`src/rtl/mem_arbiter_if.sv`:
```
// mem_arbiter_if - bundles every handshake and bus signal of the memory arbiter.
//
// Signal groups (names keep the arbiter-side direction suffix):
//   fetch requester : if_req_i, if_addr_i -> if_gnt_o, if_done_o, if_rdata_o
//   data requester  : d_req_i, d_we_i, d_addr_i, d_wdata_i -> d_gnt_o, d_done_o, d_rdata_o
//   status          : err_o (timeout flag, pulses with the done pulse)
//   memory port     : mem_req_o, mem_we_o, mem_addr_o, mem_wdata_o <- mem_rdata_i, mem_ack_i
//
// Modports:
//   slave  - the arbiter's view (it serves the two requesters)
//   master - the surrounding core + memory that drive the arbiter
interface mem_arbiter_if #(
  parameter int XLEN = 32
);
  logic            if_req_i;
  logic [XLEN-1:0] if_addr_i;
  logic            if_gnt_o;
  logic            if_done_o;
  logic [XLEN-1:0] if_rdata_o;

  logic            d_req_i;
  logic            d_we_i;
  logic [XLEN-1:0] d_addr_i;
  logic [XLEN-1:0] d_wdata_i;
  logic            d_gnt_o;
  logic            d_done_o;
  logic [XLEN-1:0] d_rdata_o;

  logic            err_o;

  logic            mem_req_o;
  logic            mem_we_o;
  logic [XLEN-1:0] mem_addr_o;
  logic [XLEN-1:0] mem_wdata_o;
  logic [XLEN-1:0] mem_rdata_i;
  logic            mem_ack_i;

  modport slave (
    input  if_req_i, if_addr_i,
    input  d_req_i, d_we_i, d_addr_i, d_wdata_i,
    input  mem_rdata_i, mem_ack_i,
    output if_gnt_o, if_done_o, if_rdata_o,
    output d_gnt_o, d_done_o, d_rdata_o,
    output err_o,
    output mem_req_o, mem_we_o, mem_addr_o, mem_wdata_o
  );

  modport master (
    output if_req_i, if_addr_i,
    output d_req_i, d_we_i, d_addr_i, d_wdata_i,
    output mem_rdata_i, mem_ack_i,
    input  if_gnt_o, if_done_o, if_rdata_o,
    input  d_gnt_o, d_done_o, d_rdata_o,
    input  err_o,
    input  mem_req_o, mem_we_o, mem_addr_o, mem_wdata_o
  );
endinterface

```
`src/rtl/mem_arbiter.sv`:
```
// mem_arbiter - shares one single-port memory between the instruction-fetch
// requester and the load/store requester of a single-cycle RV32 core.
//
// One transaction is in flight at a time. A request seen in IDLE is latched
// onto the memory port, the winner gets a one-cycle grant pulse, and the FSM
// waits in BUSY for mem_ack_i. If no ack arrives within TIMEOUT_CYCLES busy
// cycles the transaction is aborted: the owner gets done + err and its read
// data register is cleared. All outputs are registered.
//
// Ports:
//   clk_i  - clock, all state on the rising edge
//   rst_i  - asynchronous active-high reset
//   bus    - mem_arbiter_if.slave (requester handshakes + memory port)
//
// Parameters:
//   XLEN           - address/data width (must match the interface)
//   TIMEOUT_CYCLES - busy cycles without ack before abort, 1..65535
//   CNT_W          - wait counter width, derived
//
// Optional feature (macro MEM_ARB_ROUND_ROBIN_EN):
//   defined   - a 1-bit round-robin pointer (reset to fetch) toggles after
//               every grant and picks the winner on simultaneous requests
//   undefined - data always beats fetch on simultaneous requests
module mem_arbiter #(
  parameter  int XLEN           = 32,
  parameter  int TIMEOUT_CYCLES = 255,
  localparam int CNT_W          = $clog2(TIMEOUT_CYCLES + 1)
) (
  input  logic         clk_i,
  input  logic         rst_i,
  mem_arbiter_if.slave bus
);

  typedef enum logic {IDLE, BUSY} state_t;

  localparam logic [CNT_W-1:0] CNT_LAST = CNT_W'(TIMEOUT_CYCLES - 1);

  state_t          state_q, state_d;
  logic [CNT_W-1:0] cnt_q, cnt_d;
  logic            owner_data_q, owner_data_d;
  logic            grant_data;

  logic            mem_req_d, mem_we_d;
  logic [XLEN-1:0] mem_addr_d, mem_wdata_d;
  logic [XLEN-1:0] if_rdata_d, d_rdata_d;
  logic            if_gnt_d, d_gnt_d, if_done_d, d_done_d, err_d;

`ifdef MEM_ARB_ROUND_ROBIN_EN
  // rr_q = 1 means the data requester wins the next tie
  logic rr_q, rr_d;
  assign grant_data = bus.d_req_i && (!bus.if_req_i || rr_q);
`else
  assign grant_data = bus.d_req_i;
`endif

  // Next-state and next-output logic. Every registered output has a next
  // value here; pulses default to 0 and held values default to themselves.
  always_comb begin
    state_d      = state_q;
    cnt_d        = cnt_q;
    owner_data_d = owner_data_q;
    mem_req_d    = bus.mem_req_o;
    mem_we_d     = bus.mem_we_o;
    mem_addr_d   = bus.mem_addr_o;
    mem_wdata_d  = bus.mem_wdata_o;
    if_rdata_d   = bus.if_rdata_o;
    d_rdata_d    = bus.d_rdata_o;
    if_gnt_d     = 1'b0;
    d_gnt_d      = 1'b0;
    if_done_d    = 1'b0;
    d_done_d     = 1'b0;
    err_d        = 1'b0;
`ifdef MEM_ARB_ROUND_ROBIN_EN
    rr_d         = rr_q;
`endif

    unique case (state_q)
      IDLE: begin
        mem_req_d = 1'b0;
        if (bus.if_req_i || bus.d_req_i) begin
          state_d      = BUSY;
          cnt_d        = '0;
          mem_req_d    = 1'b1;
          owner_data_d = grant_data;
          if (grant_data) begin
            mem_we_d    = bus.d_we_i;
            mem_addr_d  = bus.d_addr_i;
            mem_wdata_d = bus.d_wdata_i;
            d_gnt_d     = 1'b1;
          end else begin
            // fetches never write; drive zero data so the port is quiet
            mem_we_d    = 1'b0;
            mem_addr_d  = bus.if_addr_i;
            mem_wdata_d = '0;
            if_gnt_d    = 1'b1;
          end
`ifdef MEM_ARB_ROUND_ROBIN_EN
          rr_d = ~rr_q;
`endif
        end
      end

      BUSY: begin
        // an ack in the timeout cycle wins, so it is tested first
        if (bus.mem_ack_i) begin
          state_d   = IDLE;
          mem_req_d = 1'b0;
          if (owner_data_q) begin
            d_done_d = 1'b1;
            if (!bus.mem_we_o) begin
              d_rdata_d = bus.mem_rdata_i;
            end
          end else begin
            if_done_d  = 1'b1;
            if_rdata_d = bus.mem_rdata_i;
          end
        end else if (cnt_q == CNT_LAST) begin
          state_d   = IDLE;
          mem_req_d = 1'b0;
          err_d     = 1'b1;
          if (owner_data_q) begin
            d_done_d  = 1'b1;
            d_rdata_d = '0;
          end else begin
            if_done_d  = 1'b1;
            if_rdata_d = '0;
          end
        end else begin
          cnt_d = cnt_q + 1'b1;
        end
      end

      default: state_d = IDLE;
    endcase
  end

  // State and output registers; reset drops any in-flight transaction.
  always_ff @(posedge clk_i or posedge rst_i) begin
    if (rst_i) begin
      state_q         <= IDLE;
      cnt_q           <= '0;
      owner_data_q    <= 1'b0;
      bus.mem_req_o   <= 1'b0;
      bus.mem_we_o    <= 1'b0;
      bus.mem_addr_o  <= '0;
      bus.mem_wdata_o <= '0;
      bus.if_rdata_o  <= '0;
      bus.d_rdata_o   <= '0;
      bus.if_gnt_o    <= 1'b0;
      bus.d_gnt_o     <= 1'b0;
      bus.if_done_o   <= 1'b0;
      bus.d_done_o    <= 1'b0;
      bus.err_o       <= 1'b0;
`ifdef MEM_ARB_ROUND_ROBIN_EN
      rr_q            <= 1'b0;
`endif
    end else begin
      state_q         <= state_d;
      cnt_q           <= cnt_d;
      owner_data_q    <= owner_data_d;
      bus.mem_req_o   <= mem_req_d;
      bus.mem_we_o    <= mem_we_d;
      bus.mem_addr_o  <= mem_addr_d;
      bus.mem_wdata_o <= mem_wdata_d;
      bus.if_rdata_o  <= if_rdata_d;
      bus.d_rdata_o   <= d_rdata_d;
      bus.if_gnt_o    <= if_gnt_d;
      bus.d_gnt_o     <= d_gnt_d;
      bus.if_done_o   <= if_done_d;
      bus.d_done_o    <= d_done_d;
      bus.err_o       <= err_d;
`ifdef MEM_ARB_ROUND_ROBIN_EN
      rr_q            <= rr_d;
`endif
    end
  end

endmodule

```
`src/flat_wrapper.sv`:
```
// flat-port wrapper written by rule: the top's interface ports become plain ports
module mem_arbiter_flat 
#(
  parameter  int XLEN           = 32,
  parameter  int TIMEOUT_CYCLES = 255,
  localparam int CNT_W          = $clog2(TIMEOUT_CYCLES + 1)
)
  (clk_i, rst_i, bus_if_req_i, bus_if_addr_i, bus_d_req_i, bus_d_we_i, bus_d_addr_i, bus_d_wdata_i, bus_mem_rdata_i, bus_mem_ack_i, bus_if_gnt_o, bus_if_done_o, bus_if_rdata_o, bus_d_gnt_o, bus_d_done_o, bus_d_rdata_o, bus_err_o, bus_mem_req_o, bus_mem_we_o, bus_mem_addr_o, bus_mem_wdata_o);
  mem_arbiter_if #(.XLEN(XLEN)) bus_i ();
  input  logic clk_i;
  input  logic rst_i;
  input wire logic [$bits(bus_i.if_req_i)-1:0] bus_if_req_i;
  input wire logic [$bits(bus_i.if_addr_i)-1:0] bus_if_addr_i;
  input wire logic [$bits(bus_i.d_req_i)-1:0] bus_d_req_i;
  input wire logic [$bits(bus_i.d_we_i)-1:0] bus_d_we_i;
  input wire logic [$bits(bus_i.d_addr_i)-1:0] bus_d_addr_i;
  input wire logic [$bits(bus_i.d_wdata_i)-1:0] bus_d_wdata_i;
  input wire logic [$bits(bus_i.mem_rdata_i)-1:0] bus_mem_rdata_i;
  input wire logic [$bits(bus_i.mem_ack_i)-1:0] bus_mem_ack_i;
  output wire logic [$bits(bus_i.if_gnt_o)-1:0] bus_if_gnt_o;
  output wire logic [$bits(bus_i.if_done_o)-1:0] bus_if_done_o;
  output wire logic [$bits(bus_i.if_rdata_o)-1:0] bus_if_rdata_o;
  output wire logic [$bits(bus_i.d_gnt_o)-1:0] bus_d_gnt_o;
  output wire logic [$bits(bus_i.d_done_o)-1:0] bus_d_done_o;
  output wire logic [$bits(bus_i.d_rdata_o)-1:0] bus_d_rdata_o;
  output wire logic [$bits(bus_i.err_o)-1:0] bus_err_o;
  output wire logic [$bits(bus_i.mem_req_o)-1:0] bus_mem_req_o;
  output wire logic [$bits(bus_i.mem_we_o)-1:0] bus_mem_we_o;
  output wire logic [$bits(bus_i.mem_addr_o)-1:0] bus_mem_addr_o;
  output wire logic [$bits(bus_i.mem_wdata_o)-1:0] bus_mem_wdata_o;
  assign bus_i.if_req_i = bus_if_req_i;
  assign bus_i.if_addr_i = bus_if_addr_i;
  assign bus_i.d_req_i = bus_d_req_i;
  assign bus_i.d_we_i = bus_d_we_i;
  assign bus_i.d_addr_i = bus_d_addr_i;
  assign bus_i.d_wdata_i = bus_d_wdata_i;
  assign bus_i.mem_rdata_i = bus_mem_rdata_i;
  assign bus_i.mem_ack_i = bus_mem_ack_i;
  assign bus_if_gnt_o = bus_i.if_gnt_o;
  assign bus_if_done_o = bus_i.if_done_o;
  assign bus_if_rdata_o = bus_i.if_rdata_o;
  assign bus_d_gnt_o = bus_i.d_gnt_o;
  assign bus_d_done_o = bus_i.d_done_o;
  assign bus_d_rdata_o = bus_i.d_rdata_o;
  assign bus_err_o = bus_i.err_o;
  assign bus_mem_req_o = bus_i.mem_req_o;
  assign bus_mem_we_o = bus_i.mem_we_o;
  assign bus_mem_addr_o = bus_i.mem_addr_o;
  assign bus_mem_wdata_o = bus_i.mem_wdata_o;
  mem_arbiter #(.XLEN(XLEN), .TIMEOUT_CYCLES(TIMEOUT_CYCLES)) u_core (.clk_i(clk_i), .rst_i(rst_i), .bus(bus_i));
endmodule
```
`config.mk`:
```
export PLATFORM = asap7
export DESIGN_NAME = mem_arbiter_flat
export DESIGN_NICKNAME = d
export VERILOG_FILES = /design/src/rtl/mem_arbiter_if.sv /design/src/rtl/mem_arbiter.sv /design/src/flat_wrapper.sv
export SDC_FILE = /design/constraint.sdc
export NUM_CORES = 1
export LEC_CHECK = 0
export BUFFER_PORTS_ARGS = -buffer_cell BUFx2_ASAP7_75t_R
export CORE_UTILIZATION = 50
export CORNER = TC
export CTS_CLUSTER_DIAMETER = 25
export DETAILED_ROUTE_END_ITERATION = 12
export PLACE_DENSITY = 0.85
export SLEW_MARGIN = 5
export SYNTH_ARGS = -nofsm -noshare
export SYNTH_HDL_FRONTEND = slang
export SYNTH_SLANG_ARGS = --single-unit
```
`constraint.sdc`:
```
# times in ps, capacitances in fF
create_clock -name clk_i -period 514 [get_ports clk_i]
set_clock_uncertainty 10 [all_clocks]
set_input_delay 25.7 -clock clk_i [delete_from_list [all_inputs] [get_ports clk_i]]
set_output_delay 25.7 -clock clk_i [all_outputs]
set_load 5 [all_outputs]
```
==> metrics.md, run 1 <==
| Metric | Value |
|---|---|
| Outcome | `complete, no violations` |
| Final ANT Viol Nets | `0` |
| First-pass GRT wire length | `4210 um` |
| Relative slew margins | `0.219` |
| Register bit total from synthesis | `145` |
| RR Startpoint | `u_core.state_q$_DFF_PP0_` |
| Worst Max-Slew Pin Slew | `250 ps` |
| Required @ worst endpoint | `569 ps` |
| CP endpoint | `u_core.bus.mem_wdata_o[20]$_DFFE_PP0P_` |
| R2r endpoint | `u_core.bus.mem_wdata_o[20]$_DFFE_PP0P_` |
| Final Hold Viols | `0` |
| Simple-gate portion of the synthesized area | `0.0916` |
| Post-route cell area | `153 um2` |
| Number of global-route vias before repair | `8447` |
| Critical-path maximum fanout | `73` |
| Starting density of the core | `0.513` |
| Die H | `15.8 um` |
| IO Port Bufs | `268` |
| Yosys warning count | `1` |
| Power consumption | `1.69 mW` |
| Worst setup path start | `u_core.state_q$_DFF_PP0_` |
| Total CTS buffers | `17` |
| Pwr dens | `11100 nW/um2` |
| Core box area | `185 um2` |
| Fmax | `2690 MHz` |
| Rows | `50` |
| Most common cell after layout, fill and taps aside | `BUFx2` |
| Cell count of the worst reg-to-reg path | `5` |
| Layout area overhead | `60.7%` |
| Top cell type's share of synthesized area | `0.579` |
| Clk slew on worst S/H paths | `17 ps` |
| Most frequent cells in the layout | `625 x BUFx2, 174 x INVx1, 145 x DFFASRHQNx1, 145 x TIEHIx1, 65 x AO32x1` |
| Chip width | `15.8 um` |
| Filler Cell Count | `685` |
| Synth cell types | `22` |
| Max VDD drop | `3.88 mV` |
| FF-to-FF setup slack | `142 ps` |
| Via count | `9863` |
| Count of final setup violators | `0` |
| Kind of end point of the critical path | `register` |
| Global-route usage over all layers | `0.132` |
| Max_cap viols | `0` |
| Clk Latency, worst-skew pair | `86 ps` |
| Hold path depth | `4` |
| WS Path Type | `register to register` |
| Sequential area share after synthesis | `0.579` |
| Largest net degree at the start of global routing | `107` |
| Compound-Gate Fraction of Synth Area | `0.208` |
| Largest family of logic cells by synthesized area | `compound AO/OA/AOI/OAI gates` |
| CTS tree | `built` |
| RSZ-0062 raised after global routing | `false` |
| Number of diodes | `0` |
| H-tree Lvls | `4` |
| Post-cts resize count | `0` |
| First-pass DRT Iterations | `4` |
| # nets final | `1520` |
| Worst path arrival time | `427 ps` |
| Post-CTS setup buffer count | `0` |
| Adder and majority cell fraction of the synthesized area | `0` |
| Maximum clock path buffer count | `2` |
| Critical path startpoint category | `register` |
| Root Buffer | `BUFx4` |
| Lkg Pwr | `105 nW` |
| Clk sinks | `145` |
| Hpwl dp | `1640 um` |
| Final Max Tran Viols | `0` |
| Cell Area, Synth | `95.0 um2` |
| Post-synth top area cell | `DFFASRHQNx1` |
| Final worst-path cycle share | `0.723` |
| Iter 0 DRT Violations | `276` |
| Drt wl/cell | `2.14 um` |
| Grt total ovfl | `0` |
| Synthesized instance count | `641` |
| Die area | `249 um2` |
| HP Class | `input pin to register` |
| IO Pins | `269` |
| Global placer's final weighted congestion | `0.570` |
| Setup tns final | `0 ps` |
| DP Area | `120 um2` |
| XOR/XNOR Fraction of Synth Area | `0` |
| Drt total wl | `3210 um` |
| Min cycle time layout | `372 ps` |
| Hold_buf cts | `229` |
| Average size of a mapped cell | `0.148 um2` |
| Vias per cell | `6.58` |
| Synth area leaders | `DFFASRHQNx1 58%, INVx1 8.1%, AO32x1 8.0%, AOI21x1 4.2%, OA211x2 4.1%` |
| Share of cells above drive strength 1 | `0.528` |
| Residual DRC | `0` |
logic make-up after synthesis:
logic type,Yosys count
buf+inv,222
other cells,1
simple gates,98
compound gates,175
flops,145
synthesized netlist by cell type:
| cell | n |
|---|---|
| OR4x1 | 1 |
| AO21x1 | 6 |
| AND2x2 | 5 |
| AO32x1 | 65 |
| BUFx2 | 41 |
| OR2x4 | 1 |
| OAI21x1 | 5 |
| TIEHIx1 | 1 |
| OA21x2 | 1 |
| OR2x2 | 4 |
| OA211x2 | 33 |
| OR3x1 | 4 |
| OR5x1 | 2 |
| AO21x2 | 31 |
| OR4x2 | 1 |
| INVx1 | 175 |
| AOI21x1 | 34 |
| AND3x1 | 40 |
| NOR2x1 | 3 |
| NAND2x1 | 37 |
| DFFASRHQNx1 | 145 |
| BUFx6f | 6 |
worst min-delay path by stage:
stage                       start                                     to
6_report              bus_d_req_i            u_core.cnt_q[5]$_DFFE_PP0P_
5_1_grt        bus_mem_rdata_i[2]   u_core.bus.if_rdata_o[2]$_DFFE_PP0P_
4_1_cts         bus_if_addr_i[17]  u_core.bus.mem_addr_o[17]$_DFFE_PP0P_
3_5_place_dp   bus_mem_rdata_i[0]    u_core.bus.d_rdata_o[0]$_DFFE_PP0P_
3_3_place_gp   bus_mem_rdata_i[8]    u_core.bus.d_rdata_o[8]$_DFFE_PP0P_
2_1_floorplan        bus_if_req_i          u_core.bus.if_gnt_o$_DFF_PP0_
registers in the layout (all words and copies together), names as in the netlist:
register / cells
u_core.bus.mem_addr_o: 32
u_core.bus.mem_wdata_o: 32
u_core.cnt_q: 8
u_core.bus.if_gnt_o: 1
u_core.bus.if_rdata_o: 32
u_core.bus.mem_req_o: 1
u_core.bus.d_rdata_o: 32
u_core.bus.mem_we_o: 1
u_core.bus.if_done_o: 1
u_core.state_q: 1
u_core.bus.d_gnt_o: 1
u_core.bus.d_done_o: 1
u_core.owner_data_q: 1
u_core.bus.err_o: 1
area by class of cell:
cell class / count / area (um2) / area share
tie: 145 / 6.34 / 0.0416
sequential: 145 / 55.0 / 0.360
clock inverter: 14 / 2.76 / 0.0181
clock buffer: 18 / 3.44 / 0.0225
multi-input combinational: 273 / 28.5 / 0.187
tap: 100 / 2.92 / 0.0191
timing repair buffer: 629 / 46.0 / 0.302
inverter: 175 / 7.70 / 0.0504
through the flow:
step | hold WS [ps] | instances | setup WS (ps) | util
final | 1.15 | 1499 | 142 | 0.824
after global placement | 43.7 | 1111 | 169 | 0.651
after floorplan | 18.7 | 785 | 85.7 | -
after global routing | -1.13 | 1499 | 132 | 0.824
after detailed placement | 44.1 | 1111 | 167 | 0.651
after CTS | -32.7 | 1372 | 153 | 0.774
where the power goes:
group	total (mW)	internal [mW]	leakage (nW)	switching, mW
Clock	0.311	0.155	6.95	0.156
Sequential	0.544	0.483	24.6	0.0609
Combinational	0.839	0.344	73.1	0.495
Total	1.69	0.982	105	0.711
layer usage:
metal  vias to the layer above  wire, um  global-route usage
M5                           2       167              0.0496
M7                           -         0                   0
M1                        3448         -                   -
M2                        5068       834               0.262
M3                        1163      1640               0.266
M6                           0         0                   0
M4                         182       559              0.0778
worst max-delay path: stages, from the launching register on:
cell and delay, ps:
DFFASRHQNx1 76, BUFx3 53, OAI21x1 20, BUFx3 91, AO32x1 58, BUFx2 21
No activity file was read; power rests on OpenSTA's default activity.
==> inputs of run 2 (changes only) <==
==> constraint.sdc (replaced) <==
# times in ps, capacitances in fF
create_clock -name clk_i -period 370 [get_ports clk_i]
set_clock_uncertainty 10 [all_clocks]
set_input_delay 18.5 -clock clk_i [delete_from_list [all_inputs] [get_ports clk_i]]
set_output_delay 18.5 -clock clk_i [all_outputs]
set_load 5 [all_outputs]
==> run 2 against run 1 <==
Compared with the run above: the flow now finishes with violations (hold timing); critical path depth unchanged; clock power increased by 45%; register-to-register slack lost 98 ps; utilization grew 4.3 points; clock-buffer cell count is 1 higher; via count increased by 10%; sequential share of layout area decreased by 1.8 points; combinational power rose by 44%; final cell count up 7.1%; critical endpoint is now u_core.bus.d_rdata_o[17]$_DFFE_PP0P_; largest cell class unchanged.
==> metrics.md, run 2 (synthesis gave the netlist of run 1 again) <==
| Metric | Value |
|---|---|
| GR Layer Usage M4 | `0.0700` |
| Cell count of the worst reg-to-reg path | `5` |
| Iter 0 DRT Violations | `395` |
| Final ANT Viol Nets | `0` |
| Worst Max-Slew Pin Slew | `187 ps` |
| Starting density of the core | `0.513` |
| Fmax | `3070 MHz` |
| Power consumption | `2.42 mW` |
| Final worst slack | `44.2 ps` |
| Relative slew margins | `0.416` |
| Core box area | `185 um2` |
| Rows | `50` |
| Clk Latency, worst-skew pair | `83 ps` |
| Finished Layout Cells | `1605` |
| Lkg Pwr | `113 nW` |
| Critical-path maximum fanout | `32` |
| Worst path arrival time | `394 ps` |
| Final Hold Viols | `4` |
| Setup tns final | `0 ps` |
| Chip width | `15.8 um` |
| Largest net degree at the start of global routing | `100` |
| Failing checks | `hold timing` |
| Grt total ovfl | `0` |
| Maximum clock path buffer count | `2` |
| Max_cap viols | `0` |
| Residual DRC | `0` |
| Max VDD drop | `5.52 mV` |
| WS Path Type | `register to register` |
| CTS tree | `built` |
| Post-route cell area | `161 um2` |
| Pre-CTS WS | `65.4 ps` |
| IO Port Bufs | `268` |
| # nets final | `1626` |
| Clk slew on worst S/H paths | `19 ps` |
| GRT M3 Usage | `0.280` |
| Final Max Tran Viols | `0` |
| Kind of end point of the critical path | `register` |
| Final worst-path cycle share | `0.881` |
| IO Pins | `269` |
| Share of cells above drive strength 1 | `0.561` |
| Layout area overhead | `69.0%` |
| Min cycle time layout | `326 ps` |
| Global-route usage over all layers | `0.136` |
| Global placer's final weighted congestion | `0.579` |
| Die area | `249 um2` |
| Most common cell after layout, fill and taps aside | `BUFx2` |
| Filler Cell Count | `518` |
| RR Startpoint | `u_core.cnt_q[5]$_DFFE_PP0P_` |
| Count of final setup violators | `0` |
| First-pass DRT Iterations | `4` |
| Required @ worst endpoint | `438 ps` |
| Number of global-route vias before repair | `8514` |
| Outcome | `finished, violations left` |
| Post-cts resize count | `0` |
| Die H | `15.8 um` |
| RSZ-0062 raised after global routing | `false` |
| Vias per cell | `6.76` |
| Clk sinks | `145` |
| Drt wl/cell | `2.34 um` |
| Total CTS buffers | `17` |
| Hpwl dp | `1620 um` |
| Number of diodes | `0` |
| Via count | `10900` |
| Placed Cells | `1113` |
| Worst setup path start | `u_core.cnt_q[5]$_DFFE_PP0P_` |
| Drt total wl | `3750 um` |
| Pwr dens | `15100 nW/um2` |
| Gr busiest metal | `M3` |
| WHS | `-4.31 ps` |
| Critical path startpoint category | `register` |
| DP Area | `121 um2` |
| First-pass GRT wire length | `4310 um` |
| Root Buffer | `BUFx4` |
| HP Class | `input pin to asynchronous set/reset pin` |
| Most frequent cells in the layout | `728 x BUFx2, 174 x INVx1, 145 x DFFASRHQNx1, 145 x TIEHIx1, 65 x AO32x1` |
| GR Util M2 | `0.275` |
| H-tree Lvls | `4` |
==> run 2: cell count changes in the layout (fill, tap and decap cells not counted) <==
cell          previous run  this run
BUFx6f                   2         3
INVx6                    0         1
BUFx10                  16        18
BUFx2                  625       728
INVx8                    0         1
INVx5                    4         2
CKINVDCx6p67             3         2
BUFx8                    0         1
==> run 2: path summary, 6_finish.rpt <==
kind                                                          endpoint  slack, ps
worst max-delay path              u_core.bus.d_rdata_o[17]$_DFFE_PP0P_         44
worst min-delay path            u_core.bus.mem_wdata_o[16]$_DFFE_PP0P_         -4
worst max register to register    u_core.bus.d_rdata_o[17]$_DFFE_PP0P_         44
worst min register to register   u_core.bus.if_rdata_o[21]$_DFFE_PP0P_         61
max in group asynchronous         u_core.bus.if_rdata_o[5]$_DFFE_PP0P_        221
min in group clk_i                          u_core.bus.err_o$_DFF_PP0_          4
==> run 2: metrics by stage <==
step	hold WS [ps]	utilization
after floorplan	11.5	-
after global placement	36.7	0.653
after detailed placement	37.0	0.653
after CTS	-38.9	0.778
after global routing	-0.538	0.867
final	-4.31	0.867
==> run 2: worst max-delay path, stage by stage, from the launching register on <==
cell	delay, ps
DFFASRHQNx1	80
OR3x1	41
OR5x1	46
AO21x2	60
AO32x1	54
BUFx2	22
==> run 2: cell type report <==
type                       count  area (um2)  share of cell area
sequential                   145        55.0               0.342
timing repair buffer         735        54.0               0.336
multi-input combinational    273        28.5               0.177
inverter                     175        7.70              0.0479
tie                          145        6.34              0.0395
clock buffer                  19        3.75              0.0233
tap                          100        2.92              0.0182
clock inverter                13        2.46              0.0153
==> run 2: per-layer routing <==
| layer | vias to the layer above | wire, um |
|---|---|---|
| M5 | 0 | 217 |
| M3 | 1475 | 1900 |
| M1 | 3660 | - |
| M2 | 5500 | 939 |
| M6 | 0 | 0 |
| M4 | 218 | 693 |
| M7 | - | 0 |
==> run 2: timing repair <==
item | 4_1_cts | 5_1_grt
hold buffers | 233 | 227
hold endpoints to repair | 214 | 153
setup buffers | 0 | 0
==> run 2: power by group <==
| part | switching [mW] | leakage [nW] | total (mW) | internal [mW] |
|---|---|---|---|---|
| clock | 0.218 | 7.35 | 0.450 | 0.232 |
| sequential | 0.0940 | 24.6 | 0.765 | 0.671 |
| combinational | 0.714 | 80.9 | 1.21 | 0.493 |
| total | 1.03 | 113 | 2.42 | 1.40 |
==> inputs of run 3 (changes only) <==
--- a/config.mk
+++ b/config.mk
@@ -6,6 +6,7 @@
 export NUM_CORES = 1
 export LEC_CHECK = 0
 export BUFFER_PORTS_ARGS = -buffer_cell BUFx2_ASAP7_75t_R
+export CORE_MARGIN = 0.5
 export CORE_UTILIZATION = 50
 export CORNER = TC
 export CTS_CLUSTER_DIAMETER = 25
==> run 3 against run 2 <==
Compared with the run above: the run now ends clean; clock-buffer cell count unchanged; design area rose by 0.47%; maximum frequency decreased by 4.8%; global-route usage grew 1.1 points; combinational power about the same; wire length fell by 4.0%; utilization up 0.41 points.
==> metrics.md, run 3 (synthesis gave the netlist of run 1 again) <==
| Metric | Value |
|---|---|
| Vias per cell | `6.69` |
| # nets final | `1633` |
| Critical-path maximum fanout | `34` |
| Sequential share of power | `0.317` |
| Relative slew margins | `0.134` |
| Clk sinks | `145` |
| Clk slew on worst S/H paths | `17 ps` |
| Core box area | `185 um2` |
| Iter 0 DRT Violations | `387` |
| Filler Cell Count | `525` |
| Clk Latency, worst-skew pair | `87 ps` |
| HP Class | `input pin to register` |
| Via count | `10800` |
| Post-route cell area | `161 um2` |
| Setup tns final | `0 ps` |
| Rows | `50` |
| Pwr dens | `14900 nW/um2` |
| WHS | `6.83 ps` |
| Die H | `14.8 um` |
| Cell count of the worst reg-to-reg path | `5` |
| Clock share of power | `0.186` |
| Required @ worst endpoint | `426 ps` |
| Drt total wl | `3600 um` |
| R2r endpoint | `u_core.bus.mem_addr_o[12]$_DFFE_PP0P_` |
| Number of global-route vias before repair | `8481` |
| Final ANT Viol Nets | `0` |
| Worst setup path start | `u_core.state_q$_DFF_PP0_` |
| H-tree Lvls | `4` |
| Hpwl dp | `1530 um` |
| First-pass GRT wire length | `4040 um` |
| DP Area | `121 um2` |
| Final worst-path cycle share | `0.925` |
| Kind of end point of the critical path | `register` |
| Final Hold Viols | `0` |
| Worst path arrival time | `398 ps` |
| Share of cells above drive strength 1 | `0.563` |
| Count of final setup violators | `0` |
| Max VDD drop | `5.94 mV` |
| Residual DRC | `0` |
| Total CTS buffers | `17` |
| Global-route usage over all layers | `0.147` |
| Net Sw Power | `1.02 mW` |
| CTS tree | `built` |
| RR Startpoint | `u_core.state_q$_DFF_PP0_` |
| Most common cell after layout, fill and taps aside | `BUFx2` |
| Number of diodes | `0` |
| Die area | `219 um2` |
| Final Max Tran Viols | `0` |
| Max_cap viols | `0` |
| Grt total ovfl | `0` |
| Starting density of the core | `0.513` |
| Maximum clock path buffer count | `2` |
| First-pass DRT Iterations | `4` |
| FF-to-FF setup slack | `28 ps` |
| Worst Max-Slew Pin Slew | `277 ps` |
| Min cycle time layout | `342 ps` |
| WS Path Type | `register to register` |
| Outcome | `complete, no violations` |
| Drt wl/cell | `2.23 um` |
| Most frequent cells in the layout | `733 x BUFx2, 174 x INVx1, 145 x DFFASRHQNx1, 145 x TIEHIx1, 65 x AO32x1` |
| RSZ-0062 raised after global routing | `false` |
| Power consumption | `2.41 mW` |
| Fmax | `2920 MHz` |
| Largest net degree at the start of global routing | `80` |
| CP endpoint | `u_core.bus.mem_addr_o[12]$_DFFE_PP0P_` |
| IO Pins | `269` |
| Lkg Pwr | `113 nW` |
| Critical path startpoint category | `register` |
| Net Sw Frac | `0.423` |
| Comb power frac | `0.497` |
| Global placer's final weighted congestion | `0.565` |
| Layout area overhead | `69.8%` |
| Chip width | `14.8 um` |
| Root Buffer | `BUFx4` |
| Internal | `1.39 mW` |
| IO Port Bufs | `268` |
-- run 3: changes by cell type in the layout (fill, tap and decap cells not counted), sizes merged --
cell / previous run / this run
BUF: 754 / 761
CKINVDC: 5 / 7
INV: 183 / 181
-- run 3: how the worst min path moves through the flow --
stage	start	to	depth (start not counted)
detailed placement	bus_mem_rdata_i[19]	u_core.bus.d_rdata_o[19]$_DFFE_PP0P_	2
CTS	bus_if_addr_i[9]	u_core.bus.mem_addr_o[9]$_DFFE_PP0P_	4
global route	rst_i	u_core.bus.d_rdata_o[24]$_DFFE_PP0P_	6
finish	bus_mem_rdata_i[19]	u_core.bus.if_rdata_o[19]$_DFFE_PP0P_	6
floorplan	bus_if_req_i	u_core.bus.if_gnt_o$_DFF_PP0_	1
global placement	bus_mem_rdata_i[16]	u_core.bus.d_rdata_o[16]$_DFFE_PP0P_	2
-- run 3: layout make-up --
| type | count | area, um2 | area share |
|---|---|---|---|
| clock inverter | 13 | 2.89 | 0.0179 |
| inverter | 175 | 7.70 | 0.0477 |
| clock buffer | 19 | 3.65 | 0.0226 |
| multi-input combinational | 273 | 28.5 | 0.176 |
| tap | 100 | 2.92 | 0.0181 |
| sequential | 145 | 55.0 | 0.341 |
| tie | 145 | 6.34 | 0.0393 |
| timing repair buffer | 742 | 54.4 | 0.337 |
-- run 3: worst max-delay path: stages, from the launching register on --
cell and delay [ps]:
DFFASRHQNx1 109, OA21x2 72, OA211x2 61, BUFx2 23
AOI21x1 17, BUFx2 26
-- run 3: metal layers --
metal | wire, um | track usage
M7 | 0 | 0
M5 | 206 | 0.0343
M2 | 896 | 0.306
M3 | 1820 | 0.316
M6 | 0 | 0
M4 | 673 | 0.0641
-- run 3: repair_timing --
item                      in CTS  in global routing
hold buffers                 230                235
setup buffers                  0                  0
resized for setup              0                  0
hold endpoints to repair     200                 83
-- run 3: power groups by stage --
| stage | Combinational, mW | Sequential, mW | Clock, mW |
|---|---|---|---|
| final | 1.20 | 0.765 | 0.448 |
| after CTS | 1.06 | 0.752 | 0.438 |
| after global routing | 1.23 | 0.770 | 0.460 |
| after global placement | 0.935 | 0.757 | 0 |
| after floorplan | 0.695 | 0.747 | 0 |
| after detailed placement | 0.943 | 0.760 | 0 |
-- run 3: through the flow --
step                      worst slack (ps)  std cells  utilization
after global placement                66.9       1115        0.653
after detailed placement              63.6       1115        0.653
after floorplan                       99.5        785            -
after global routing                  19.2       1612        0.871
final                                 27.6       1612        0.871
after CTS                             53.3       1377        0.779
